$ cat src/rtl/cp0_regfile.sv
// CP0 register file and exception sequencer. Commits MTC0/SYSCALL/ERET from WB,
// takes hardware/timer interrupts, and drives the PC-redirect/flush request.
module cp0_regfile #(
  parameter logic [31:0] EXC_VEC = 32'h0000_4180
) (
  input  logic        clk,
  input  logic        rst,
  input  logic        wr_valid,
  input  logic [2:0]  wr_cp0op,
  input  logic [4:0]  wr_rd,
  input  logic [31:0] wr_din,
  input  logic [31:0] wr_pc,
  input  logic [4:0]  rd_addr,
  input  logic [5:0]  hw_int,
  output logic [31:0] cp0_dout,
  output logic        exc_req,
  output logic [31:0] exc_target
);

  localparam logic [2:0] OP_NONE    = 3'b000;
  localparam logic [2:0] OP_MFC0    = 3'b001;
  localparam logic [2:0] OP_MTC0    = 3'b010;
  localparam logic [2:0] OP_ERET    = 3'b011;
  localparam logic [2:0] OP_SYSCALL = 3'b100;

  localparam logic [4:0] REG_COUNT   = 5'd9;
  localparam logic [4:0] REG_COMPARE = 5'd11;
  localparam logic [4:0] REG_STATUS  = 5'd12;
  localparam logic [4:0] REG_CAUSE   = 5'd13;
  localparam logic [4:0] REG_EPC     = 5'd14;

  localparam logic [4:0] EXC_INT = 5'd0;
  localparam logic [4:0] EXC_SYS = 5'd8;

  logic [31:0] count_q,   count_d;
  logic [31:0] compare_q, compare_d;
  logic [31:0] epc_q,     epc_d;
  logic [5:0]  im_q,      im_d;
  logic        exl_q,     exl_d;
  logic        ie_q,      ie_d;
  logic [4:0]  exccode_q, exccode_d;
  logic        ti_q,      ti_d;

  logic [5:0]  ip;
  logic        is_sys, is_eret, is_mtc0;
  logic        int_take, mtc0_commit, compare_wr;
  logic [31:0] status_rd, cause_rd;
  logic [31:0] cur_val, byp_val;
  logic        rd_writable;

  // Event decode
  always_comb begin
    ip          = {hw_int[5] | ti_q, hw_int[4:0]};
    is_sys      = wr_valid && (wr_cp0op == OP_SYSCALL);
    is_eret     = wr_valid && (wr_cp0op == OP_ERET);
    is_mtc0     = wr_valid && (wr_cp0op == OP_MTC0);
    int_take    = wr_valid && ie_q && !exl_q && (|(ip & im_q));
    mtc0_commit = is_mtc0 && !int_take;
    compare_wr  = mtc0_commit && (wr_rd == REG_COMPARE);
  end

  // Redirect request; reset suppresses any event sitting in WB
  always_comb begin
    exc_req    = 1'b0;
    exc_target = EXC_VEC;
    if (!rst) begin
      if (int_take || is_sys) begin
        exc_req    = 1'b1;
        exc_target = EXC_VEC;
      end else if (is_eret) begin
        exc_req    = 1'b1;
        exc_target = epc_q;
      end
    end
  end

  // Next-state logic; events are mutually exclusive in priority order
  always_comb begin
    count_d   = count_q + 32'd1;
    compare_d = compare_q;
    epc_d     = epc_q;
    im_d      = im_q;
    exl_d     = exl_q;
    ie_d      = ie_q;
    exccode_d = exccode_q;
    ti_d      = ti_q;

    if (int_take) begin
      epc_d     = wr_pc;
      exl_d     = 1'b1;
      exccode_d = EXC_INT;
    end else if (is_sys) begin
      epc_d     = wr_pc + 32'd4;
      exl_d     = 1'b1;
      exccode_d = EXC_SYS;
    end else if (is_eret) begin
      exl_d = 1'b0;
    end else if (mtc0_commit) begin
      case (wr_rd)
        REG_COUNT:   count_d   = wr_din;
        REG_COMPARE: compare_d = wr_din;
        REG_STATUS: begin
          im_d  = wr_din[15:10];
          exl_d = wr_din[1];
          ie_d  = wr_din[0];
        end
        REG_EPC:     epc_d     = wr_din;
        default:     ;
      endcase
    end

    // Timer match is against the post-increment (or written) count
    if (compare_wr)
      ti_d = 1'b0;
    else if (count_d == compare_q)
      ti_d = 1'b1;
  end

  always_ff @(posedge clk) begin
    if (rst) begin
      count_q   <= 32'd0;
      compare_q <= 32'hFFFF_FFFF;
      epc_q     <= 32'd0;
      im_q      <= 6'd0;
      exl_q     <= 1'b0;
      ie_q      <= 1'b0;
      exccode_q <= 5'd0;
      ti_q      <= 1'b0;
    end else begin
      count_q   <= count_d;
      compare_q <= compare_d;
      epc_q     <= epc_d;
      im_q      <= im_d;
      exl_q     <= exl_d;
      ie_q      <= ie_d;
      exccode_q <= exccode_d;
      ti_q      <= ti_d;
    end
  end

  // MFC0 read path with same-cycle MTC0 bypass
  always_comb begin
    status_rd = {16'd0, im_q, 8'd0, exl_q, ie_q};
    cause_rd  = {16'd0, ip, 3'd0, exccode_q, 2'd0};

    cur_val     = 32'd0;
    byp_val     = 32'd0;
    rd_writable = 1'b0;
    case (rd_addr)
      REG_COUNT: begin
        cur_val     = count_q;
        byp_val     = wr_din;
        rd_writable = 1'b1;
      end
      REG_COMPARE: begin
        cur_val     = compare_q;
        byp_val     = wr_din;
        rd_writable = 1'b1;
      end
      REG_STATUS: begin
        cur_val     = status_rd;
        byp_val     = wr_din & 32'h0000_FC03;
        rd_writable = 1'b1;
      end
      REG_CAUSE:   cur_val = cause_rd;
      REG_EPC: begin
        cur_val     = epc_q;
        byp_val     = wr_din;
        rd_writable = 1'b1;
      end
      default:     ;
    endcase

    // Cause has no writable bits, so an MTC0 to it leaves the read unchanged
    if (mtc0_commit && (wr_rd == rd_addr) && rd_writable)
      cp0_dout = byp_val;
    else
      cp0_dout = cur_val;
  end

endmodule

$ cat config.mk
export PLATFORM = asap7
export DESIGN_NAME = cp0_regfile
export DESIGN_NICKNAME = d
export VERILOG_FILES = /design/src/rtl/cp0_regfile.sv
export SDC_FILE = /design/constraint.sdc
export NUM_CORES = 1
export LEC_CHECK = 0
export BUFFER_PORTS_ARGS = -buffer_cell BUFx2_ASAP7_75t_R
export CORE_UTILIZATION = 64
export CORNER = BC
export CTS_BUF_LIST = BUFx4_ASAP7_75t_R
export DETAILED_ROUTE_END_ITERATION = 12
export PLACE_DENSITY_LB_ADDON = 0.2
export SYNTH_ARGS = -nofsm -noshare
export SYNTH_HDL_FRONTEND = slang
export SYNTH_SLANG_ARGS = --single-unit
$ cat constraint.sdc
# times in ps, capacitances in fF
create_clock -name clk -period 511 [get_ports clk]
set_input_delay 25.55 -clock clk [delete_from_list [all_inputs] [get_ports clk]]
set_output_delay 25.55 -clock clk [all_outputs]
set_load 1 [all_outputs]
==> results of run 1 <==
[worst min-delay path by stage]
stage | end | slack [ps] | depth (start not counted)
floorplan | epc_q[18] | 28 | 2
global placement | epc_q[10] | 39 | 1
detailed placement | epc_q[10] | 39 | 1
CTS | epc_q[22] | 0.3 | 4
global route | ie_q | 0.4 | 2
finish | epc_q[9] | 2 | 4
[final cells by class]
cell class              instances  area (µm²)  area share
repair buffers                173       12.77     0.09010
clock buffers                   9      0.9185    0.006480
flip-flops and latches        106       30.91      0.2181
inverters                      89       3.893     0.02746
clock inverters                 6      0.4228    0.002983
well taps                     104       3.033     0.02139
multi-input cells             841       89.80      0.6335
[synth_stat cells, types with 7 or more instances]
cell | n | area [µm²]
AO21x1 | 122 | 10.67
OR3x1 | 35 | 3.062
AND2x2 | 73 | 6.386
BUFx2 | 80 | 5.832
DFFHQNx1 | 106 | 30.91
XOR2x2 | 20 | 3.208
AND5x1 | 7 | 0.8165
AND3x1 | 49 | 4.287
OAI21x1 | 22 | 2.566
XNOR2x2 | 16 | 2.566
OR4x1 | 32 | 3.266
OR2x2 | 41 | 3.587
AO32x1 | 11 | 1.283
OA21x2 | 57 | 5.817
AO221x1 | 12 | 1.750
AO22x1 | 27 | 3.543
OR5x1 | 13 | 1.516
OA211x2 | 42 | 4.899
NOR3x1 | 7 | 1.123
OA222x2 | 9 | 1.575
INVx1 | 89 | 3.893
AOI211x1 | 14 | 2.449
NOR2x1 | 44 | 3.849
OAI22x1 | 35 | 5.103
AND4x1 | 16 | 1.633
NAND2x1 | 103 | 9.010
[sequential cells by signal, summed over array words and instances, names as in the netlist]
| signal | count |
|---|---|
| compare_q | 32 |
| count_q | 32 |
| epc_q | 32 |
| im_q | 6 |
| exccode_q | 1 |
| exl_q | 1 |
| ie_q | 1 |
| ti_q | 1 |
[tightest hold or removal path, delay by kind of cell]
family                 cells  cell delay [ps]
AOI/OAI and AO/OA          2               17
buffers and inverters      2               25
[where the power goes]
| group | internal (mW) | total, mW | leakage, nW | switching (mW) |
|---|---|---|---|---|
| sequential | 0.316 | 0.322 | 16.1 | 0.00611 |
| combinational | 0.0499 | 0.112 | 76.3 | 0.0617 |
| clock | 0.0481 | 0.162 | 0.962 | 0.113 |
[cell families (layout without fill, tap and decap cells)]
| family | Yosys count | count (layout) | share of synthesized area |
|---|---|---|---|
| and+or+nand+nor | 424 | 424 | 0.2986 |
| AOI/OAI and AO/OA | 381 | 381 | 0.3435 |
| buffers and inverters | 172 | 277 | 0.07765 |
| DFF | 106 | 106 | 0.2362 |
| xor gates and xnor gates | 36 | 36 | 0.04412 |
[through the flow]
step | hold slack [ps] | power (mW)
global placement | 38.86 | 0.4423
global route | 0.3852 | 0.6042
detailed placement | 38.90 | 0.4426
floorplan | 28.49 | 0.4054
finish | 2.065 | 0.5954
CTS | 0.2500 | 0.5897
[metal layers]
layer | up-vias | global-route usage | wire length [µm]
M7 | - | 0 | 0
M6 | 2 | 0 | 0
M5 | 2 | 0.04015 | 132
M4 | 149 | 0.05632 | 648
M3 | 1175 | 0.3092 | 1684
M2 | 6106 | 0.3987 | 1228
M1 | 4241 | - | -
[what timing repair did]
item / 4_1_cts / 5_1_grt
setup endpoints to repair: 0 / 0
resized for setup: 0 / 0
hold buffers: 11 / 1
hold endpoints to repair: 11 / 1
==> summary.md, run 1 <==
| Metric | Value |
|---|---|
| Status | complete, no violations |
| Fin cells | 1328 |
| P&R area growth vs syn | 8.311% |
| Starting Density | 0.6538 |
| I/O pin count | roughly 150 |
| Crit path max fanout | 40 |
| 1st-iter DRT viols | 351 |
| P per Cell Area | around 4200 nW/µm² |
| Max Freq | roughly 2.4 GHz |
| Fraction of layout cells with a size suffix above 1 | 0.3832 |
| Sink Count | approximately 110 |
| Worst setup path category | reg -> out |
| Total negative setup slack | 0 ps |
| R2R Setup Slk | around 130 ps |
| Vias per cell | roughly 8.8 |
| Max clock buf depth | 2 |
| Worst setup path end | cp0_dout[15] |
| Start point of the worst hold path | wr_pc[9] |
| Fin. max-slew vios | 0 |
| Clock insertion delay at the later pin of the skew report | about 52 ps |
| Critical Path Start | im_q[3] |
| Most frequent CP cell | NAND2x1 |
| CTS tree | done |
| Largest net degree at the start of global routing | 53 |
| Commonest non-fill, non-tap cell in the layout | BUFx2 |
| Worst EP arrival | roughly 390 ps |
| DRC Markers | 0 |
| R2R depth | 9 |
| CTS root buffer | BUFx4 |
| Post-synthesis sequential area ratio | 0.2362 |
| Drt total wl | 3694 µm |
| Dpl cells | between 1000 and 1500 |
| Commonest non-fill, non-tap cells in the layout | 162 x BUFx2, 122 x AO21x1, 106 x DFFHQNx1 |
| WP buf/inv | 1 |
| Setup ws final | between 90 and 100 ps |
| Worst setup EP type | output pin |
| Async set-reset flop share out of synthesis | 0 |
| HPWL Detailed | between 2000 and 3000 µm |
| Mapped cell area | ~130 µm² |
| Clock Pin Slew Worst Setup and Hold Paths | 26 ps |
| Clock skew | around 4.8 ps |
| Ys flop type | DFFHQNx1 |
| Detailed Routing Iterations Pass 1 | 6 |
| First-pass GRT wire length | 5521 µm |
| Fin area | around 140 µm² |
| RD Place Congestion | between 0.6 and 0.7 |
| Slowest cell on the critical path | AO21x1 |
| Worst EP required | between 400 and 500 ps |
| Max-Cap Viols | 0 |
| #FFs+latches synth | 106 |
| Worst slew margin | 0.2973 |
| VDD IR max | between 0.001 and 0.0015 V |
| Syn_nets | ~1200 |
| Mapped Cells | ~1100 |
| Final antenna-violating net count | 0 |
| Yosys warning count | 1 |
| Grt ovf | 0 |
| Die Y | approximately 16 µm |
| Via count | 11675 |
| Placed Instance Area | 139.5 µm² |
| Max incr delay on CP | around 79 ps |
| Type of origin of the critical path | flip-flop |
| Post-layout min period | 420.4 ps |
| Worst Max-Slew Pin Slew | 224.9 ps |
| Placement Rows | 52 |
| Total CTS buffers | 9 |
| Worst r2r dst | ti_q |
| Fin util | 0.7082 |
| Die X | 16.30 µm |
| Die area | approximately 270 µm² |
| N_diodes | 0 |
| Period utilization | 0.8227 |
| Routed len/inst | roughly 2.8 µm |
| # setup viols final | 0 |
| Synth cell types | 38 |
| Pre-CTS WS | 146.6 ps |
| Mean Syn Cell Area | 0.1170 µm² |
| Vias in the first global route | approximately 10000 |
| Worst Hold Class | in -> reg |
| Levels on crit path | 8 |
| Nets@finish | between 1000 and 1500 |
| Worst path top cell family by delay | compound AO/OA/AOI/OAI gates |
| FILL cells | approximately 1100 |
| Lkg Pwr | between 90 and 100 nW |
| H-tree depth | 3 |
| RSZ-0062 raised after global routing | no |
| I/O Buffers | 150 |
| GRT Util Overall | 0.1644 |
| Hold Fails Final Rpt | 0 |
| Cell Chain, Critical Path | OA222x2, AO31x2, NAND2x1, OR4x1, AO21x1, NAND2x1, OA21x2, BUFx2 |
| Core Area | roughly 200 µm² |
| Post-CTS Setup Bufs | 0 |
| Crit Reg-Reg Startpoint | im_q[2] |
Power figures use the tool's default switching activity.
==> inputs of run 2 (changes only) <==
ABC_AREA = 1   (was default)
CORE_UTILIZATION = 60   (was 64)
clock period = 387 ps   (was 511 ps; I/O delays follow)
==> run 2 against run 1 <==
- count of clock-buffer cells in the layout stayed put
- final area rose by 9.2%
- register-to-register slack lost 70 ps
- largest power group unchanged
- worst hold slack got worse by 0.55 ps
- largest cell class unchanged
- combinational power is 42% higher
- critical path depth up 2
- global-route usage shrank 1.8 points
- clock power up 42%
==> summary.md, run 2 <==
| Metric | Value |
|---|---|
| Type of origin of the critical path | flip-flop |
| Via count | 11726 (+0.44%) |
| P&R area growth vs syn | 12.48% |
| Max clock buf depth | 2 (unchanged) |
| Status | complete, no violations |
| Clock skew | 4.817 ps (+0.01079 ps) |
| Cell with the most instances after synthesis | INVx1 |
| Post-layout min period | between 300 and 400 ps |
| Hold Fails Final Rpt | 0 (unchanged) |
| Grt ovf | 0 (unchanged) |
| Dpl cells | 1447 (+11%) |
| Post-synth top area share | 0.2247 (-0.01151) |
| Global routing usage on M3 | 0.2919 (-0.01735) |
| Period utilization | 0.9570 |
| #FFs+latches synth | 106 (unchanged) |
| I/O pin count | 151 (unchanged) |
| Start point of the worst hold path | wr_pc[12] |
| Total CTS buffers | 9 (unchanged) |
| Worst r2r dst | epc_q[31] |
| Placement Rows | 55 (+5.8%) |
| Fin cells | 1527 (+15%) |
| Final antenna-violating net count | 0 (unchanged) |
| H-tree depth | 3 (unchanged) |
| Worst setup path category | reg -> out |
| Worst setup EP type | output pin |
| Critical Path Start | ie_q |
| Core Area | 223.7 µm² (+12%) |
| Routed len/inst | 2.375 µm (-15%) |
| Die area | 293.8 µm² (+11%) |
| Total power | 810.9 µW (+36%) |
| Largest net degree at the start of global routing | 59 (+11%) |
| Starting Density | 0.6149 (-0.03892) |
| Die Y | 17.14 µm (+5.2%) |
| Commonest non-fill, non-tap cells in the layout | 214 x BUFx2, 180 x INVx1, 134 x NAND2x1 |
| Max-Cap Viols | 0 (unchanged) |
| VDD IR max | 0.002054 V (+38%) |
| Hold Path Depth | 3 (-1) |
| R2R depth | 13 (+4) |
| Placed Instance Area | 148.1 µm² (+6.2%) |
| Busiest grt layer | M2 |
| Fin area | 154.8 µm² (+9.2%) |
| Nets@finish | 1498 (+15%) |
| Mapped cell area | 137.6 µm² (+5.1%) |
| P per Cell Area | 5240 nW/µm² (+25%) |
| Ys flop type | DFFHQNx1 |
| HPWL Detailed | 2782 µm (+2.8%) |
| Hold EP | epc_q[12] |
| First-pass GRT wire length | 5524 µm (about the same) |
| R2R Setup Slk | 63 ps (-70 ps) |
| N_diodes | 0 (unchanged) |
| Total negative setup slack | 0 ps (unchanged) |
| Syn_nets | 1317 (+9.3%) |
| Clock insertion delay at the later pin of the skew report | 53 ps (about the same) |
| Worst Max-Slew Pin Slew | 167.3 ps (-57.56 ps) |
| Mapped Cells | 1231 (+10%) |
| FILL cells | 1287 (+14%) |
| M4 usage | 0.02977 (-0.02655) |
| Resized Gates After CTS | 0 (unchanged) |
| Worst EP required | 368 ps (-118 ps) |
| Min Hold Slack | 1.514 ps (-0.5509 ps) |
| RD Place Congestion | 0.6532 (+4.3%) |
| Fraction of layout cells with a size suffix above 1 | 0.2900 (-0.09312) |
| Crit Reg-Reg Startpoint | im_q[3] |
| Drt total wl | 3626 µm (-1.8%) |
| Commonest non-fill, non-tap cell in the layout | BUFx2 |
| Worst slew margin | 0.4772 (+0.1799) |
| Crit path max fanout | 18 (-55%) |
| 1st-iter DRT viols | 245 (-30%) |
| Top cells by count, synth | 181 x INVx1, 134 x NAND2x1, 127 x AO21x1 |
| CTS tree | done |
| Vias in the first global route | 10566 (+3.3%) |
| RSZ-0062 raised after global routing | no |
| GRT Util Overall | 0.1463 (-0.01812) |
| Lkg Pwr | 98.91 nW (+5.9%) |
| Sink Count | 106 (unchanged) |
| Async set-reset flop share out of synthesis | 0 (unchanged) |
| Post-synthesis sequential area ratio | 0.2247 (-0.01151) |
| DRC Markers | 0 (unchanged) |
| Max Freq | around 2.7 GHz |
| Clock Pin Slew Worst Setup and Hold Paths | 24 ps (-2 ps) |
| Vias per cell | 7.679 (-13%) |
| GR Util M2 | 0.3544 (-0.04425) |
| Synth area leaders | DFFHQNx1 22%, NAND2x1 8.5%, AO21x1 8.1% |
| Fin. max-slew vios | 0 (unchanged) |
| Mean Syn Cell Area | 0.1118 µm² (-4.4%) |
| Yosys warning count | 1 (unchanged) |
| Detailed Routing Iterations Pass 1 | 4 (-2) |
| Worst EP arrival | 351 ps (-44 ps) |
| Area leader, netlist | DFFHQNx1 |
| Synth cell types | 40 (+5.3%) |
| Worst Hold Class | in -> reg |
| I/O Buffers | 150 (unchanged) |
| Die X | 17.14 µm (+5.2%) |
| # setup viols final | 0 (unchanged) |
| Largest registers | compare_q x32, count_q x32, epc_q x32 |
| CTS root buffer | BUFx4 |
## run 2: how the worst max path moves through the flow
stage                              end  slack [ps]  cells past startpoint
after detailed placement     epc_q[19]          75                     12
after floorplan                   ti_q         121                     11
after global routing      cp0_dout[29]           4                     11
final                     cp0_dout[20]          17                     10
after global placement       epc_q[19]          81                     12
after CTS                 cp0_dout[22]          18                     10
## run 2: metal layers
metal  wire [µm]  part of all wire
M4           527              0.15
M5           110             0.030
M7             0                 0
M2          1258              0.35
M6             5            0.0014
M3          1724              0.48
## run 2: layout make-up
cell class	count	area (µm²)	area share
flip-flops and latches	106	30.91	0.1997
clock buffers	9	0.9185	0.005936
well taps	110	3.208	0.02073
repair buffers	231	17.20	0.1112
multi-input cells	873	92.95	0.6006
clock inverters	7	1.050	0.006783
inverters	191	8.515	0.05502
## run 2: cells by family (layout without fill, tap and decap cells)
logic type	count (synthesis)	after routing	share of synthesized area
and+or+nand+nor	443	443	0.3146
AOI/OAI and AO/OA	390	390	0.3140
xor gates and xnor gates	40	40	0.04695
DFF	106	106	0.2247
buffers and inverters	252	438	0.09972
## run 2: through the flow
step | util | setup slack, ps
5_1_grt | 0.6917 | 4.235
3_5_place_dp | 0.6620 | 74.94
2_1_floorplan | - | 120.8
4_1_cts | 0.6917 | 17.60
6_report | 0.6917 | 16.63
3_3_place_gp | 0.6620 | 80.95
## run 2: worst max-delay path, cell delays in order (launching register included)
cell and delay [ps]:
DFFHQNx1 43, INVx1 12, AND3x1 27, OAI21x1 18, BUFx3 27, NAND2x1 23, NOR2x1 29, INVx1 44
BUFx3 33, AO22x1 21, BUFx2 14
## run 2: what timing repair did
| action | in CTS | in global routing |
|---|---|---|
| hold buffers | 64 | 0 |
| endpoints found under the hold margin | 73 | 0 |
| setup buffers | 0 | 0 |
## run 2: power by group
group | switching (mW) | leakage, nW | internal [mW]
Clock | 0.161 | 1.17 | 0.0696
Sequential | 0.00374 | 16.1 | 0.417
Combinational | 0.0853 | 81.6 | 0.0740
==> inputs of run 3 (changes only) <==
BUFFER_PORTS_ARGS = default   (was -buffer_cell BUFx2_ASAP7_75t_R)
CORE_UTILIZATION = 54   (was 60)
DONT_BUFFER_PORTS = 1   (was default)
==> run 3 against run 2 <==
- via count is 0.65% lower
- flip-flop and latch count is the same
- largest power group unchanged
- utilization fell by 8.7 points
- routed wire length increased by 8.2%
- highest routed layer unchanged
- non-clock buffer count shrank 50
- sequential share of layout area rose by 0.52 points
- combinational power decreased by 8%
- sequential power about the same
- count of clock-buffer cells in the layout increased by 2
- first-iteration DRC count grew 21%
- critical endpoint is now exc_target[31]
- worst setup slack improved by 5.1 ps
==> summary.md, run 3 (synthesis results as in run 2) <==
| Metric | Value |
|---|---|
| Worst setup path category | reg -> out |
| Max incr delay on CP | 47 ps (+4 ps) |
| Largest net degree at the start of global routing | 56 (-5.1%) |
| Total negative setup slack | 0 ps (unchanged) |
| Period utilization | 0.9439 (-0.01316) |
| Worst EP required | 368 ps (about the same) |
| R2R Setup Slk | 40 ps (-22 ps) |
| RSZ-0062 raised after global routing | no |
| Final antenna-violating net count | 0 (unchanged) |
| Hold Path Depth | 4 (+1) |
| CTS tree | done |
| Via count | 11650 (-0.65%) |
| CTS root buffer | BUFx4 |
| Drt total wl | 3924 µm (+8.2%) |
| Crit Reg-Reg Startpoint | im_q[3] |
| Worst r2r dst | epc_q[19] |
| I/O pin count | 151 (unchanged) |
| Worst setup EP type | output pin |
| Commonest non-fill, non-tap cell in the layout | INVx1 |
| GRT Util Overall | 0.1448 (-0.001513) |
| Worst path top cell family by delay | buffers and inverters |
| Slowest cell on the critical path | DFFHQNx1 |
| Vias in the first global route | 10407 (-1.5%) |
| Largest registers | compare_q x32, count_q x32, epc_q x32 |
| Nets@finish | 1448 (-3.3%) |
| Lkg Pwr | 96.37 nW (-2.6%) |
| Worst EP arrival | 346 ps (-5 ps) |
| Worst slew margin | 0.3910 (-0.08612) |
| Starting Density | 0.5515 (-0.06343) |
| N_diodes | 0 (unchanged) |
| Grt ovf | 0 (unchanged) |
| P per Cell Area | 5255 nW/µm² (+0.28%) |
| RD Place Congestion | 0.6033 (-7.6%) |
| # setup viols final | 0 (unchanged) |
| Routed len/inst | 2.648 µm (+12%) |
| Type of origin of the critical path | flip-flop |
| HPWL Detailed | 2810 µm (+1.0%) |
| Die X | 17.96 µm (+4.8%) |
| Fraction of layout cells with a size suffix above 1 | 0.2643 (-0.02577) |
| Clock Pin Slew Worst Setup and Hold Paths | 23 ps (about the same) |
| Clock insertion delay at the later pin of the skew report | 52 ps (about the same) |
| Core Area | 249.5 µm² (+12%) |
| I/O Buffers | 0 (-100%) |
| 1st-iter DRT viols | 296 (+21%) |
| Worst Hold Class | in -> reg |
| DRC Markers | 0 (unchanged) |
| Commonest non-fill, non-tap cells in the layout | 179 x INVx1, 165 x BUFx2, 134 x NAND2x1 |
| Die Y | 17.96 µm (+4.8%) |
| WP buf/inv | 4 (-1) |
| Status | complete, no violations |
| Detailed Routing Iterations Pass 1 | 4 (unchanged) |
| H-tree depth | 3 (unchanged) |
| Max clock buf depth | 2 (unchanged) |
| Max-Cap Viols | 0 (unchanged) |
| Clock skew | 4.285 ps (-0.5322 ps) |
| Crit path max fanout | 46 (+28) |
| Total CTS buffers | 9 (unchanged) |
| Placement Rows | 58 (+5.5%) |
| Worst Max-Slew Pin Slew | 194.9 ps (+27.56 ps) |
| First-pass GRT wire length | 5823 µm (+5.4%) |
| Sink Count | 106 (unchanged) |
| Hold Fails Final Rpt | 0 (unchanged) |
| R2R depth | 13 (unchanged) |
| Hold EP | epc_q[15] |
| Post-layout min period | 365.3 ps (-5.094 ps) |
| Max Freq | 2.738 GHz (+1.4%) |
| P&R area growth vs syn | 9.644% |
| Die area | 322.6 µm² (+9.8%) |
| Vias per cell | 7.861 (+2.4%) |
| Start point of the worst hold path | wr_pc[15] |
| VDD IR max | 0.002011 V (-2.1%) |
| Cell Chain, Critical Path | INVx1, NAND2x1, NAND2x1, NOR2x1, AOI21x1, BUFx3, NOR2x2, BUFx3, INVx2, NOR2x1 |
| Fin util | 0.6047 (-0.08701) |
| Fin. max-slew vios | 0 (unchanged) |
## run 3: changes by cell type in the layout (fill, tap and decap cells not counted), moves of 2 or more
cell	before	now
BUFx2	214	165
BUFx4	9	11
INVx5	2	0
BUFx3	15	13
CKINVDCx5p33	2	0
## run 3: worst register-to-register path, stage by stage, from the launching register on
cell	delay, ps
DFFHQNx1	47
INVx1	14
NAND2x1	9
NAND2x1	10
NOR2x1	13
AOI21x1	25
BUFx3	40
NOR2x2	61
NOR2x2	18
AND2x4	22
INVx2	21
AO221x1	35
OAI22x1	10
BUFx2	17
## run 3: layer usage
metal  global-route usage  vias to the layer above  share of wire  routed length, µm
M5                0.03348                        2          0.036                142
M4                0.04998                      140           0.17                668
M6               0.006351                        0         0.0013                  5
M2                 0.3431                     6189           0.34               1325
M7                      0                        -              0                  0
M1                      -                     4384              -                  -
M3                 0.2777                      935           0.45               1782
## run 3: worst max-delay path by stage
stage	startpoint	end	slack [ps]	cells after the start
6_report	im_q[3]	exc_target[31]	22	10
5_1_grt	ie_q	exc_target[31]	13	9
4_1_cts	ie_q	exc_target[31]	21	9
3_5_place_dp	im_q[3]	exl_q	64	11
3_3_place_gp	im_q[0]	exl_q	69	11
2_1_floorplan	count_q[18]	ti_q	121	11
## run 3: stage by stage
stage               total power [mW]  instance area, µm²  worst slack, ps  std cells  hold slack [ps]
floorplan                     0.5327               137.6            120.8       1231            21.93
global placement              0.5369               137.3            68.79       1302            23.11
detailed placement            0.5373               137.3            63.94       1302            23.15
CTS                           0.7905               150.8            21.04       1481          0.04929
global route                  0.8071               150.8            13.37       1482           0.2517
finish                        0.7926               150.8            21.73       1482            1.504
## run 3: final cells by class
class / instances / area, µm²
fillers: 1394 / 98.62
multi-input cells: 873 / 92.95
flip-flops and latches: 106 / 30.91
repair buffers: 181 / 13.60
inverters: 191 / 8.529
well taps: 116 / 3.383
clock buffers: 11 / 1.123
clock inverters: 4 / 0.3499
## run 3: report_power, final
part           leakage (nW)  switching [mW]  internal (mW)
registers              16.1         0.00370          0.417
clock network          1.10           0.150         0.0754
logic                  79.1          0.0761         0.0704
total                  96.4           0.229          0.563
## run 3: what timing repair did
action	4_1_cts	5_1_grt
endpoints found under the setup margin	0	5
resized for setup	0	1
hold buffers	164	1
endpoints found under the hold margin	102	1
setup buffers	0	0
